$ cat config.mk
export PLATFORM = ihp-sg13g2
export DESIGN_NAME = uart_rx_ctrl
export DESIGN_NICKNAME = d
export VERILOG_FILES = /design/src/rtl/uart_rx_ctrl.sv
export SDC_FILE = /design/constraint.sdc
export NUM_CORES = 1
export LEC_CHECK = 0
export BUFFER_PORTS_ARGS = -buffer_cell sg13g2_buf_2
export CORE_MARGIN = 35
export CORE_UTILIZATION = 57
export DETAILED_ROUTE_END_ITERATION = 10
export HOLD_SLACK_MARGIN = 0.03
export PLACE_DENSITY_LB_ADDON = 0.12
export SLEW_MARGIN = 20
export SYNTH_ARGS = -nofsm -noshare
export SYNTH_HDL_FRONTEND = slang
export SYNTH_SLANG_ARGS = --single-unit
export TNS_END_PERCENT = 20
$ cat constraint.sdc
create_clock -name clk -period 2.37 [get_ports clk]
set_input_delay 0.474 -clock clk [delete_from_list [all_inputs] [get_ports clk]]
set_output_delay 0.474 -clock clk [all_outputs]
set_load 0.03 [all_outputs]
$ cat src/rtl/uart_rx_ctrl.sv
// uart_rx_ctrl: frame controller on the UART receive path.
// It finds the start bit, runs the oversampling edge and bit counters
// that steer the sampling stage, deserializes the voted bits, and
// reports each frame as a good word (data_valid) or as a parity and/or
// stop-bit error.
module uart_rx_ctrl #(
  parameter int DATA_WIDTH = 8
) (
  input  logic                  clk,
  input  logic                  reset,
  input  logic                  RX_IN,
  input  logic [5:0]            Prescale,
  input  logic                  PAR_EN,
  input  logic                  PAR_TYP,
  input  logic                  sampled_bit,
  output logic                  data_samp_en,
  output logic [5:0]            edge_cnt,
  output logic [DATA_WIDTH-1:0] P_DATA,
  output logic                  data_valid,
  output logic                  par_err,
  output logic                  stp_err
);

  localparam int CW = (DATA_WIDTH > 1) ? $clog2(DATA_WIDTH) : 1;
  localparam logic [CW-1:0] LAST_BIT = CW'(DATA_WIDTH - 1);

  typedef enum logic [2:0] {
    IDLE,
    START,
    DATA,
    PARITY,
    STOP
  } state_t;

  state_t                state;
  state_t                next_state;
  logic [CW-1:0]         bit_cnt;
  logic [DATA_WIDTH-1:0] shift_reg;
  logic                  par_flag;
  logic                  bit_end;
  logic                  frame_end;
  logic                  start_entry;

  // The last oversampling edge of a bit is the only point where the
  // voted bit is stable, so every decision is taken there.
  assign bit_end     = (state != IDLE) && (edge_cnt == (Prescale - 6'd1));
  assign frame_end   = (state == STOP) && bit_end;
  assign start_entry = (next_state == START) && (state != START);

  // Next-state decode; the sampler is enabled whenever a frame is in progress.
  always_comb begin
    next_state   = state;
    data_samp_en = (state != IDLE);
    case (state)
      IDLE: begin
        if (!RX_IN) next_state = START;
      end
      START: begin
        if (bit_end) next_state = sampled_bit ? IDLE : DATA;
      end
      DATA: begin
        if (bit_end && (bit_cnt == LAST_BIT)) next_state = PAR_EN ? PARITY : STOP;
      end
      PARITY: begin
        if (bit_end) next_state = STOP;
      end
      STOP: begin
        if (bit_end) next_state = RX_IN ? IDLE : START;
      end
      default: next_state = IDLE;
    endcase
  end

  // State register.
  always_ff @(posedge clk) begin
    if (!reset) state <= IDLE;
    else        state <= next_state;
  end

  // Oversampling edge counter: parked at 0 in IDLE, wraps at each bit end
  // so a back-to-back START also begins at edge 0.
  always_ff @(posedge clk) begin
    if (!reset || (state == IDLE) || bit_end) edge_cnt <= 6'd0;
    else                                      edge_cnt <= edge_cnt + 6'd1;
  end

  // Deserializer, data bit counter and parity mismatch flag.
  always_ff @(posedge clk) begin
    if (!reset) begin
      bit_cnt   <= '0;
      shift_reg <= '0;
      par_flag  <= 1'b0;
    end else if (start_entry) begin
      bit_cnt  <= '0;
      par_flag <= 1'b0;
    end else if ((state == DATA) && bit_end) begin
      shift_reg[bit_cnt] <= sampled_bit;
      if (bit_cnt != LAST_BIT) bit_cnt <= bit_cnt + CW'(1);
    end else if ((state == PARITY) && bit_end) begin
      par_flag <= sampled_bit ^ (^shift_reg) ^ PAR_TYP;
    end
  end

  // Frame-end reporting: one-cycle pulses, and the word is only published
  // when the frame was clean.
  always_ff @(posedge clk) begin
    if (!reset) begin
      P_DATA     <= '0;
      data_valid <= 1'b0;
      par_err    <= 1'b0;
      stp_err    <= 1'b0;
    end else begin
      data_valid <= 1'b0;
      par_err    <= 1'b0;
      stp_err    <= 1'b0;
      if (frame_end) begin
        if (sampled_bit && !par_flag) begin
          P_DATA     <= shift_reg;
          data_valid <= 1'b1;
        end
        stp_err <= ~sampled_bit;
        par_err <= par_flag;
      end
    end
  end

endmodule
Yosys cells after proc, flatten, opt, wreduce, memory -nomap -nowiden
Cells that the tools add are included.

Flip-flop bits (word level): 32. Output and inout bits: 18. Logic and storage cells: 63.

Add/subtract/negate cells: 3. Magnitude comparators: 2. Equality and inequality tests: 9. Multiplexer cells: 13. Bitwise logic cells: 6. Reduce and logical (&&, ||, !) cells: 21.

Operator list (number): 3-bit 2-to-1 mux (6); 3-bit one-hot mux with 5 select lines (1); 2-bit AND reduction (5); 8-bit bitwise mux (1); 1-bit logical AND (8); 8-bit XOR reduction (1); 6-bit by 1-bit adder with 6-bit output (second input constant) (1); 3-bit by 1-bit == test with 1-bit output (second input constant) (2); 3-bit by 2-bit == test with 1-bit output (second input constant) (2); 3-bit == test (second input constant) (2); 6-bit == test (1); 6-bit by 1-bit subtractor with 6-bit output (second input constant) (1); 3-bit by 4-bit < comparator with 1-bit output (second input constant) (1); 1-bit inverter (4); 3-bit by 1-bit adder with 3-bit output (second input constant) (1); 1-bit demux with 3-bit select (1); 3-bit by 1-bit >= comparator with 1-bit output (second input constant) (1); 3-bit logical NOT (1); 1-bit 2-to-1 mux (3); 3-bit by 1-bit != test with 1-bit output (second input constant) (1); 3-bit != test (second input constant) (1); 3-bit nonzero test (1); 1-bit logical NOT (2); 1-bit logical OR (2); other kinds (3) (4).

Depth between registers and ports, before layout
Gate-level depths: netlist of the first run.

Word-level depth: 10. Mapped depth: 7. Depth with buffers taken out: 6.

Worst setup path after synthesis of the first run
No wires, ideal clock.

Kind: input -> register. From: in Prescale[5]. To: reg P_DATA[6]. Library setup time: 131 ps. Arrival: 1407 ps. Required time: 2239 ps. Slack: 831 ps. Stages: 7. Buffers on the path: 1. Cell sequence: xor2_1 -> nor4_1 -> a22oi_1 -> nor4_2 -> buf_8 -> nand2b_1 -> a21oi_2.

Longest elaborated chain between the ends: 5.

Ends and longest elaborated chain: start, declared (RTL line 12) `input logic [5:0] Prescale,`; 6-bit by 1-bit subtractor with 6-bit output (RTL line 46) `assign bit_end = (state != IDLE) && (edge_cnt == (Prescale - 6'd1));`; 6-bit == test (RTL line 46); 1-bit logical AND (RTL line 46); 1-bit logical AND (RTL line 47) `assign frame_end = (state == STOP) && bit_end;`; 2-bit AND reduction (no source line); end signal, assigned (RTL line 118) `P_DATA <= shift_reg;`; end, declared (RTL line 18) `output logic [DATA_WIDTH-1:0] P_DATA,`.

No other way between the ends. A chain may end at the register's enable or synchronous reset.

Worst setup path in the final report of the first run
From: in Prescale[5]. To: reg par_err.

Longest elaborated chain between the ends: 5.

Ends and longest elaborated chain: 6-bit by 1-bit subtractor with 6-bit output (RTL line 46); 6-bit == test (RTL line 46); 1-bit logical AND (RTL line 46); 1-bit logical AND (RTL line 47); 2-bit AND reduction (no source line); end signal, assigned (RTL line 122) `par_err <= par_flag;`; end, declared (RTL line 20) `output logic par_err,`.

No other way between the ends.

==> results.md, run 1 <==
- The flow ran to the end, and the final reports show no timing, DRC or antenna violations.
- The count of max-cap constraint violations is 0.
- Across all register-to-register paths, the minimum setup slack is 840 ps.
- Of the total synthesized cell area, the portion taken by XOR and XNOR cells is 7.61%.
- The Metal2 track demand over resource in global routing is 9.45%.
- The shortest clock period the worst path allows after layout is 1610 ps.
- Summing the areas of all compound-gate instances in the mapped netlist gives 8.95% of the synthesized area.
- Entering global routing, the biggest net connects 9 pins.
- The max-fanout violation count is 0.
- For the pin with the worst max-slew slack, the measured transition is 242 ps.
- The internal portion of the total power is 891 µW.
- Metal2 is the most crowded layer.
- The arrival time of the worst setup path is 1690 ps.
- The clock sink count is 32.
- Compared with the post-synthesis result, the final layout area differs by 18.0%.
- The worst setup skew after layout is 2.08 ps.
- Global routing consumed, on the Metal3 layer, 5.92% of the routing resources.
- The number of standard cells after synthesis is 188.
- The sequential cells in the finished layout cover a total of 0.00157 mm².
- In this design, the stage delay of the slowest critical-path cell is 220 ps.
- After synthesis, the largest family of logic cells by area is simple AND/OR/NAND/NOR gates.
- The Metal3 wire length is 2.47 mm.
- The total overflow left after global routing is 0.
- Sequential cells were found to cover 48.3% of the synthesized design area.
- The number of hold violations in the final report was 0.
- The layout has 255 filler cells.
- The routed length per instance is 22.6 µm.
- Of all nets on the critical path, the largest fanout is 8.
- After synthesis the cells add up to 0.00324 mm².
- The via count of the first global-routing pass is 1461.
- TritonCTS built the clock tree.
- The timing endpoint of the critical path is par_err.
- The startpoint identified for the worst register-to-register timing path is edge_cnt[5].
- The root buffer cell chosen for the clock tree is sg13g2_buf_4.
- Registers are responsible for 70.2% of the overall power.
- The number of vias per cell after detailed routing is 5.58.
- The post-detailed-route count of antenna-violating nets is 0.
- The global routing usage on Metal4 is 0%.
- The area of the die is 0.0212 mm².
- The number of buffers inserted during clock tree synthesis is 9.
- Tracing the worst setup path back leads to its startpoint at Prescale[5].
- Counting flops and latches in the post-synthesis netlist gives 32.
- In the layout the commonest cells are sg13g2_dfrbpq_1 (32), sg13g2_tiehi (32), sg13g2_buf_2 (29), sg13g2_nor2_1 (16), sg13g2_and2_1 (13).
- The number of tap cells added at floorplan is 0.
- The floorplan die width is 145 µm.
- The clock latency reported for the late side of the worst-skew pair is 220 ps.
- The final setup TNS is 0 ps.
- A synthesized cell averages 17.3 µm².
- Detailed routing placed a total of 153 µm of wire on Metal4.
- Timing would allow up to 622 MHz.
- Cells fill 70.7% of the core in the end.
- The region available for standard cell placement spans 0.00541 mm².
- Setup repair after global routing left no endpoint under its margin.
- The initial standard-cell utilization of the core is 59.9%.
- The worst pin sits at a relative slew slack of 90.3%.
- After detailed routing, the number of remaining DRC violations is 0.
- The power density relative to cell area is 274 mW/mm².
- The most used flip-flop cell after synthesis is sg13g2_dfrbpq_1.
- Buffers placed on the I/O ports in this run total 29.
- The highest ir drop seen on vdd is 1.51 mV.
- In this run, distinct cell masters in the synthesized netlist total 29.
- The worst setup path is captured at a register.
- The net count reported at finish is 271.
- The net switching power of the design is 157 µW.
- The total number of yosys warnings is 1.
- The number of detailed-routing iterations run before antenna repair is 4.
- The routability congestion estimate from global placement is 0.520.
- The half-perimeter wire length after detailed placement is 4.76 mm.
- The part of the cycle the worst path needs is 67.8%.
- The first routing iteration left 97 violations.
- The global-route usage over all layers is 3.75%.
- On the critical path, the stage with the largest delay is an instance of sg13g2_nand4_1.
- The max-slew violation count was 0.
- At the worst endpoint, the required time is 2450 ps.
- The longest clock path from root to sink contains 2 buffers.
- The routed length on Metal2 is 3.19 mm.
- The leakage power summed over all cells is 117 nW.
- The portion of netlist area occupied by mux cells is 5.59%.
- The area taken by multi-input logic gates is 0.00155 mm².
- The sort of element at the start of the critical path is an input pin.
- The number of inserted diodes is 0.
- The post-CTS resize count is 0.
- The fraction of layout instances using a drive strength above 1 is 22.2%.
- Of the total power, combinational logic draws 5.1%.
- Setup violations remaining at the end of the flow were counted as 0.
- Walking the worst path, the cells encountered are buf_2 > xor2_1 > nor4_1 > a22oi_1 > nor2_2 > buf_1 > nand4_1 > nor2_1.
- The path class of the lowest-slack min-delay path is reg -> reg.
- Counting cells, the worst reg-to-reg path comes to 7.
- The routed wire length is 5.81 mm.
- Summing the areas of all and, or, nand and nor instances in the mapped netlist gives 25.6% of the synthesized area.
- The number of setup buffers added after CTS is 0.
- The initialized floorplan defines 19 standard-cell rows.
- The height of the chip is 145 µm.
- The switching power share of the total is 15.0%.
- The clock-pin transition on the worst setup and hold timing paths is 40 ps.
- The number of antenna violations at the first check in global routing is 0.
- The routed layout has 1435 vias.
- The total I/O pin count is 30.
- The first-pass GRT wire length is 8.95 mm.
- The endpoint identified for the worst register-to-register timing path is par_err.
- The maximum level of the CTS H-tree is 3.
- The clock network burns 24.7% of the power.
- The critical path in this run is classified as in -> reg.
- The count of hold buffers inserted by post-cts repair is 0.
[cell usage after synthesis (3+ instances only)]
cell / number / share of area (%)
sg13g2_dfrbpq_1: 32 / 48
sg13g2_nor2_1: 16 / 3.6
sg13g2_and2_1: 13 / 3.6
sg13g2_nand2b_1: 11 / 3.1
sg13g2_xnor2_1: 11 / 4.9
sg13g2_mux2_1: 10 / 5.6
sg13g2_nand4_1: 9 / 3.0
sg13g2_nor2b_1: 9 / 2.5
sg13g2_a21oi_2: 8 / 3.6
sg13g2_nand2_1: 8 / 1.8
sg13g2_nand2_2: 8 / 2.7
sg13g2_a21oi_1: 6 / 1.7
sg13g2_inv_1: 6 / 1.0
sg13g2_o21ai_1: 6 / 1.7
sg13g2_xor2_1: 6 / 2.7
sg13g2_nand3_1: 4 / 1.1
sg13g2_nor3_1: 4 / 1.1
sg13g2_a221oi_1: 3 / 1.3
sg13g2_buf_1: 3 / 0.67
[area by class of cell]
cell class / instances / share of cell area (%)
Sequential cell: 32 / 41.0
Clock buffer: 9 / 3.41
Multi-Input combinational cell: 142 / 40.5
Timing Repair Buffer: 36 / 8.20
Tie cell: 32 / 6.07
Inverter: 6 / 0.853
[worst min path at each step]
stage	start	end	slack, ps	cells past startpoint
5_1_grt	P_DATA[3]	P_DATA[3]	320	2
4_1_cts	P_DATA[5]	P_DATA[5]	310	2
3_5_place_dp	P_DATA[6]	P_DATA[6]	300	2
3_3_place_gp	par_flag	par_err	280	2
6_report	P_DATA[6]	P_DATA[6]	300	2
2_1_floorplan	par_flag	par_err	270	2
[power groups by stage]
stage,clock network (mW),logic (mW),registers (mW)
floorplan,0,0.0343,0.745
global placement,0,0.0503,0.744
detailed placement,0,0.0516,0.744
CTS,0.265,0.0521,0.736
global route,0.284,0.0588,0.735
finish,0.259,0.0534,0.736
[logic make-up after synthesis]
| family | after synthesis |
|---|---|
| AOI/OAI and AO/OA | 25 |
| xor gates and xnor gates | 17 |
| buffers and inverters | 13 |
| DFF | 32 |
| muxes | 10 |
| other | 1 |
| and+or+nand+nor | 90 |
[metal layers]
metal | vias to the layer above | share of wire [%]
Metal5 | - | 0
Metal4 | 0 | 2.6
Metal3 | 31 | 42
Metal2 | 631 | 55
Metal1 | 773 | -
[critical path: cells and delay by family]
kind,cells,cell delay [ps]
AOI/OAI and AO/OA,1,160
and+or+nand+nor,4,690
buffers and inverters,2,250
xor gates and xnor gates,1,110
[per-stage QoR]
step / total power, mW / setup slack (ps) / instance area (µm²) / instances / hold WS, ps
after detailed placement: 0.795 / 572 / 3700 / 248 / 296
after floorplan: 0.779 / 831 / 3470 / 219 / 266
after CTS: 1.05 / 804 / 3830 / 257 / 308
final: 1.05 / 763 / 3830 / 257 / 305
after global routing: 1.08 / 687 / 3830 / 257 / 324
after global placement: 0.794 / 616 / 3700 / 248 / 282
Power figures use the tool's default switching activity.
==> run 2, diff against run 1 <==
==> constraint.sdc (replaced) <==
create_clock -name clk -period 1.6 [get_ports clk]
set_input_delay 0.32 -clock clk [delete_from_list [all_inputs] [get_ports clk]]
set_output_delay 0.32 -clock clk [all_outputs]
set_load 0.03 [all_outputs]
==> results.md, run 2 (same netlist as run 1, synthesis figures left out) <==
- Commonest non-fill, non-tap cells in the layout: sg13g2_dfrbpq_1 (32), sg13g2_tiehi (32), sg13g2_buf_2 (31), sg13g2_nor2_1 (16), sg13g2_and2_1 (13) (was sg13g2_dfrbpq_1 (32), sg13g2_tiehi (32), sg13g2_buf_2 (29), sg13g2_nor2_1 (16), sg13g2_and2_1 (13)).
- The first-pass GRT wire length is 9.14 mm (was 8.95 mm).
- The final worst-path setup slack was 131 ps (was 763 ps).
- The half-perimeter wire length after detailed placement is 4.85 mm (was 4.76 mm).
- The launch instance of the worst min-delay path was sampled_bit (was P_DATA[6]).
- The area of the die is 0.0212 mm² (unchanged).
- The DRC violation count after routing was 0 (unchanged).
- The kind of critical path is reg -> reg (was in -> reg).
- The pin count of the biggest net entering global routing is 9 (unchanged).
- The number of standard cells in the final layout excluding fillers came to 260 (was 257).
- The number of placed instances with taps included is 251 (was 248).
- The number of inserted diodes came to 0 (unchanged).
- The leakage power summed over all cells is 117 nW (about the same).
- The buffer type at the clock tree root is sg13g2_buf_4 (unchanged).
- The power density relative to cell area is 403 mW/mm² (was 274 mW/mm²).
- The max-slew violation count is 0 (unchanged).
- The startpoint of the lowest-slack register-to-register path is edge_cnt[2] (was edge_cnt[5]).
- The row count is 19 (unchanged).
- The post-synthesis to final-layout area growth came to 18.7% (was 18.0%).
- The net count reported at finish is 274 (was 271).
- The largest fanout on the critical path is 7 (was 8).
- The height of the chip is 145 µm (unchanged).
- The initial standard-cell utilization of the core was 59.9% (unchanged).
- The highest ir drop seen on vdd came to 2.17 mV (was 1.51 mV).
- The post-route standard cell area excluding fillers was 0.00385 mm² (was 0.00383 mm²).
- The beginning of the critical path is edge_cnt[2] (was Prescale[5]).
- The final setup TNS is 0 ps (unchanged).
- The remaining max-slew budget at the tightest pin is 89.8% (was 90.3%).
- The clock latency reported for the late side of the worst-skew pair is 220 ps (about the same).
- RSZ-0062 raised after global routing: false (unchanged).
- The fraction of layout instances using a drive strength above 1 is 22.7% (was 22.2%).
- The global-route usage over all layers is 3.88% (was 3.75%).
- The total I/O pin count is 30 (unchanged).
- The critical path endpoint category is a register (unchanged).
- The sort of element at the start of the critical path was a register (was input pin).
- The number of hold violations in the final report came to 0 (unchanged).
- The number of setup buffers added after CTS is 0 (unchanged).
- The routed wire length is 5.90 mm (was 5.81 mm).
- The arrival time of the worst setup path came to 1560 ps (was 1690 ps).
- The shortest clock period the worst path allows after layout is 1470 ps.
- The clock sink count is 32 (unchanged).
- The post-detailed-route count of antenna-violating nets is 0 (unchanged).
- The data required time at the worst endpoint is 1690 ps (was 2450 ps).
- The number of detailed-routing iterations run before antenna repair is 4 (unchanged).
- The routability congestion estimate from global placement is 0.513 (was 0.520).
- The count of hold buffers inserted by post-cts repair was 0 (unchanged).
- The maximum level of the CTS H-tree is 3 (unchanged).
- The TritonCTS clock tree is done (unchanged).
- Outcome: finished, final reports clean (unchanged).
- The post-CTS resize count is 0 (unchanged).
- Static timing analysis puts the maximum clock frequency at 681 MHz.
- The count of max-cap constraint violations is 0 (unchanged).
- The count of vias placed by the detailed router was 1476 (was 1435).
- The number of endpoints failing setup at the final stage is 0 (unchanged).
- The path class of the lowest-slack min-delay path is in -> reg (was reg -> reg).
- The area of the core region came to 0.00541 mm² (unchanged).
- The maximum number of buffers from clock root to sink is 2 (unchanged).
- The detailed router's first-iteration violation count is 82 (was 97).
- The transition time at the pin with the least slew margin came to 256 ps (was 242 ps).
- The max-fanout violation count was 0 (unchanged).
- The post-placement worst setup slack is -16.8 ps (was 572 ps).
- The routed length per instance is 22.7 µm (was 22.6 µm).
- The remaining global-route overflow came to 0 (unchanged).
- The total placed instance area is 0.00372 mm² (was 0.00370 mm²).
- The clock-pin transition on the worst setup and hold timing paths came to 40 ps (about the same).
- The port buffer count is 29 (unchanged).
- The number of tap cells added at floorplan is 0 (unchanged).
- The sum of internal, switching and leakage power was 1.55 mW (was 1.05 mW).
- The part of the cycle the worst path needs is 91.8%.
- The floorplan die width is 145 µm (unchanged).
- The via count of the first global-routing pass is 1471 (was 1461).
- The worst setup skew after layout is 1.88 ps (was 2.08 ps).
- The number of buffers inserted during clock tree synthesis came to 9 (unchanged).
- The number of antenna violations at the first check in global routing is 0 (unchanged).
- The number of vias per cell after detailed routing is 5.68 (was 5.58).
run 2: critical path, stage by stage, from the launching register on:
cell	delay, ps
sg13g2_dfrbpq_1	250
sg13g2_xor2_1	140
sg13g2_nor3_1	150
sg13g2_a22oi_1	160
sg13g2_nor2_2	160
sg13g2_buf_2	150
sg13g2_nand4_1	200
sg13g2_nor2_1	110
run 2: stage by stage:
step	utilization, %	hold WS, ps
2_1_floorplan	-	266
3_3_place_gp	68.8	284
3_5_place_dp	68.8	296
4_1_cts	71.2	253
5_1_grt	71.2	248
6_report	71.2	262
run 2: final cells by class:
type	instances	area (µm²)
clock buffers	9	131
inverters	6	32.7
fillers	247	1560
tie cells	32	232
repair buffers	39	339
multi-input cells	142	1550
flip-flops and latches	32	1570
run 2: worst paths after layout:
check        cells past startpoint  slack [ps]   endpoint
min reg2reg                      2         300  P_DATA[0]
max reg2reg                      7         130    par_err
min                              2         260    stp_err
max                              7         130    par_err
run 2: metal layers:
layer | part of all wire (%) | wire length (µm) | up-vias | track usage [%]
Metal1 | - | - | 779 | -
Metal2 | 54 | 3200 | 650 | 10.2
Metal3 | 42 | 2450 | 47 | 5.77
Metal4 | 4.1 | 240 | 0 | 0
Metal5 | 0 | 0 | - | 0
run 2: power by group:
| group | total [mW] | switching (mW) | internal, mW |
|---|---|---|---|
| sequential | 1.09 | 0.00378 | 1.09 |
| combinational | 0.0804 | 0.0519 | 0.0285 |
| clock | 0.381 | 0.176 | 0.205 |
| total | 1.55 | 0.232 | 1.32 |
==> run 3, diff against run 2 <==
--- a/config.mk
+++ b/config.mk
@@ -10,6 +10,7 @@
 export CORE_UTILIZATION = 57
 export DETAILED_ROUTE_END_ITERATION = 10
 export HOLD_SLACK_MARGIN = 0.03
+export MAX_ROUTING_LAYER = Metal4
 export PLACE_DENSITY_LB_ADDON = 0.12
 export SLEW_MARGIN = 20
 export SYNTH_ARGS = -nofsm -noshare
==> results.md, run 3 (same netlist as run 1, synthesis figures left out) <==
- Outcome: finished, final reports clean (unchanged).
- The post-route standard cell area excluding fillers came to 0.00385 mm² (unchanged).
- The transition time at the pin with the least slew margin is 259 ps (was 256 ps).
- The number of placed instances with taps included came to 251 (unchanged).
- The post-placement worst setup slack is -16.8 ps (unchanged).
- The count of max-cap constraint violations is 0 (unchanged).
- The routed length per instance is 22.8 µm (was 22.7 µm).
- The first-pass GRT wire length was 9.19 mm (was 9.14 mm).
- The area of the core region is 0.00541 mm² (unchanged).
- The number of antenna violations at the first check in global routing is 0 (unchanged).
- The routability congestion estimate from global placement came to 0.613 (was 0.513).
- The startpoint of the lowest-slack register-to-register path was edge_cnt[2] (unchanged).
- The post-CTS resize count came to 0 (unchanged).
- The max-fanout violation count is 0 (unchanged).
- The floorplan die width is 145 µm (unchanged).
- The pin count of the biggest net entering global routing is 9 (unchanged).
- The remaining max-slew budget at the tightest pin came to 89.7% (was 89.8%).
- Cell Chain, Critical Path: xor2_1 > nor3_1 > a22oi_1 > nor2_2 > buf_2 > nand4_1 > nor2_1 (unchanged).
- The highest ir drop seen on vdd is 2.17 mV (unchanged).
- The number of cell instances on the worst register-to-register path was 7 (unchanged).
- The highest attainable clock frequency is 662 MHz (was 681 MHz).
- The number of buffers inserted during clock tree synthesis came to 9 (unchanged).
- The shortest clock period the worst path allows after layout came to 1510 ps (was 1470 ps).
- The hold path depth is 2 (unchanged).
- The standard cell with the maximum stage delay on the critical path is sg13g2_dfrbpq_1 (unchanged).
- The number of detailed-routing iterations run before antenna repair is 4 (unchanged).
- The via count of the first global-routing pass came to 1477 (was 1471).
- The clock-pin transition on the worst setup and hold timing paths is 40 ps (about the same).
- The part of the cycle the worst path needs is 94.5% (was 91.8%).
- The largest fanout on the critical path came to 7 (unchanged).
- The half-perimeter wire length after detailed placement is 4.85 mm (unchanged).
- The number of standard cells in the final layout excluding fillers is 260 (unchanged).
- The number of setup buffers added after CTS is 0 (unchanged).
- The net count reported at finish came to 274 (unchanged).
- The global-route usage over all layers was 5.36% (was 3.88%).
- The detailed router's first-iteration violation count is 80 (was 82).
- The critical path endpoint category is a register (unchanged).
- The DRC violation count after routing is 0 (unchanged).
- The worst setup skew after layout was 1.80 ps (was 1.88 ps).
- Commonest non-fill, non-tap cells in the layout: sg13g2_dfrbpq_1 (32), sg13g2_tiehi (32), sg13g2_buf_2 (31), sg13g2_nor2_1 (16), sg13g2_and2_1 (13) (unchanged).
- The fraction of layout instances using a drive strength above 1 is 22.7% (unchanged).
- The launch instance of the worst min-delay path is sampled_bit (unchanged).
- The delay contributed by the slowest stage of the critical path is 250 ps (about the same).
- The remaining global-route overflow came to 0 (unchanged).
- The flop-to-flop setup slack is 90 ps (was 130 ps).
- The sort of element at the start of the critical path is a register (unchanged).
- The path class of the lowest-slack min-delay path was in -> reg (unchanged).
- The area of the die is 0.0212 mm² (unchanged).
- The total I/O pin count was 30 (unchanged).
- The post-detailed-route count of antenna-violating nets is 0 (unchanged).
- The number of hold violations in the final report is 0 (unchanged).
- The port buffer count is 29 (unchanged).
- The number of vias per cell after detailed routing was 5.63 (was 5.68).
- The final worst-path setup slack is 88.7 ps (was 131 ps).
- The arrival time of the worst setup path is 1600 ps (was 1560 ps).
- The clock sink count is 32 (unchanged).
- RSZ-0062 raised after global routing: false (unchanged).
- The kind of critical path was reg -> reg (unchanged).
- The power density relative to cell area came to 403 mW/mm² (about the same).
- The reg-to-reg critical path endpoint is par_err (unchanged).
- The initial standard-cell utilization of the core is 59.9% (unchanged).
- The height of the chip is 145 µm (unchanged).
- The row count was 19 (unchanged).
- The leakage power summed over all cells is 117 nW (unchanged).
- The post-synthesis to final-layout area growth is 18.7% (unchanged).
- The TritonCTS clock tree was done (unchanged).
- The data required time at the worst endpoint is 1690 ps (about the same).
- The number of endpoints failing setup at the final stage was 0 (unchanged).
- The count of hold buffers inserted by post-cts repair is 0 (unchanged).
- The count of vias placed by the detailed router is 1465 (was 1476).
- The max-slew violation count is 0 (unchanged).
- The buffer type at the clock tree root is sg13g2_buf_4 (unchanged).
- The routed wire length is 5.92 mm (was 5.90 mm).
- The maximum level of the CTS H-tree is 3 (unchanged).
- The hold path endpoint was stp_err (unchanged).
- The number of tap cells added at floorplan came to 0 (unchanged).
- The filler cell count in the final layout is 247 (unchanged).
- The maximum number of buffers from clock root to sink was 2 (unchanged).
- The total placed instance area is 0.00372 mm² (unchanged).
- The number of inserted diodes is 0 (unchanged).
- The clock latency reported for the late side of the worst-skew pair is 220 ps (about the same).
[run 3: how the worst max path moves through the flow]
stage,from,endpoint,cells after the start
after global routing,edge_cnt[2],par_err,7
after detailed placement,Prescale[0],par_err,8
after global placement,Prescale[0],data_valid,8
after CTS,edge_cnt[2],par_err,7
after floorplan,Prescale[5],P_DATA[6],7
final,edge_cnt[2],par_err,7
[run 3: cell type report]
type,instances,area [µm²],share of cell area (%)
inverter,6,32.7,0.848
timing repair buffer,39,339,8.81
sequential,32,1570,40.7
multi-input combinational,142,1550,40.2
clock buffer,9,131,3.39
tie,32,232,6.03
[run 3: per-stage QoR]
step                utilization (%)  setup TNS (ps)  power [mW]  hold WS, ps
CTS                            71.2               0        1.56          253
finish                         71.2               0        1.55          259
global route                   71.2               0        1.60          248
global placement               68.8               0        1.18          284
floorplan                         -               0        1.15          266
detailed placement             68.8           -16.8        1.18          296
[run 3: routing by layer]
layer   global-route usage [%]  wire (µm)  vias to the layer above
Metal5                       -          0                        -
Metal1                       -          -                      779
Metal3                    5.77       2460                       36
Metal2                    10.2       3300                      650
Metal4                       0        162                        0
[run 3: worst max-delay path: cells and delay by family, from the launching register on]
| family | cells | cell delay (ps) |
|---|---|---|
| buffers and inverters | 1 | 160 |
| XOR/XNOR | 1 | 150 |
| AND/OR/NAND/NOR | 4 | 650 |
| flip-flops | 1 | 250 |
| AO/OA/AOI/OAI | 1 | 170 |
[run 3: where the power goes]
part	total, mW	internal (mW)	switching, mW
Sequential	1.09	1.09	0.00381
Clock	0.381	0.205	0.176
Combinational	0.0804	0.0285	0.0518
Total	1.55	1.32	0.232
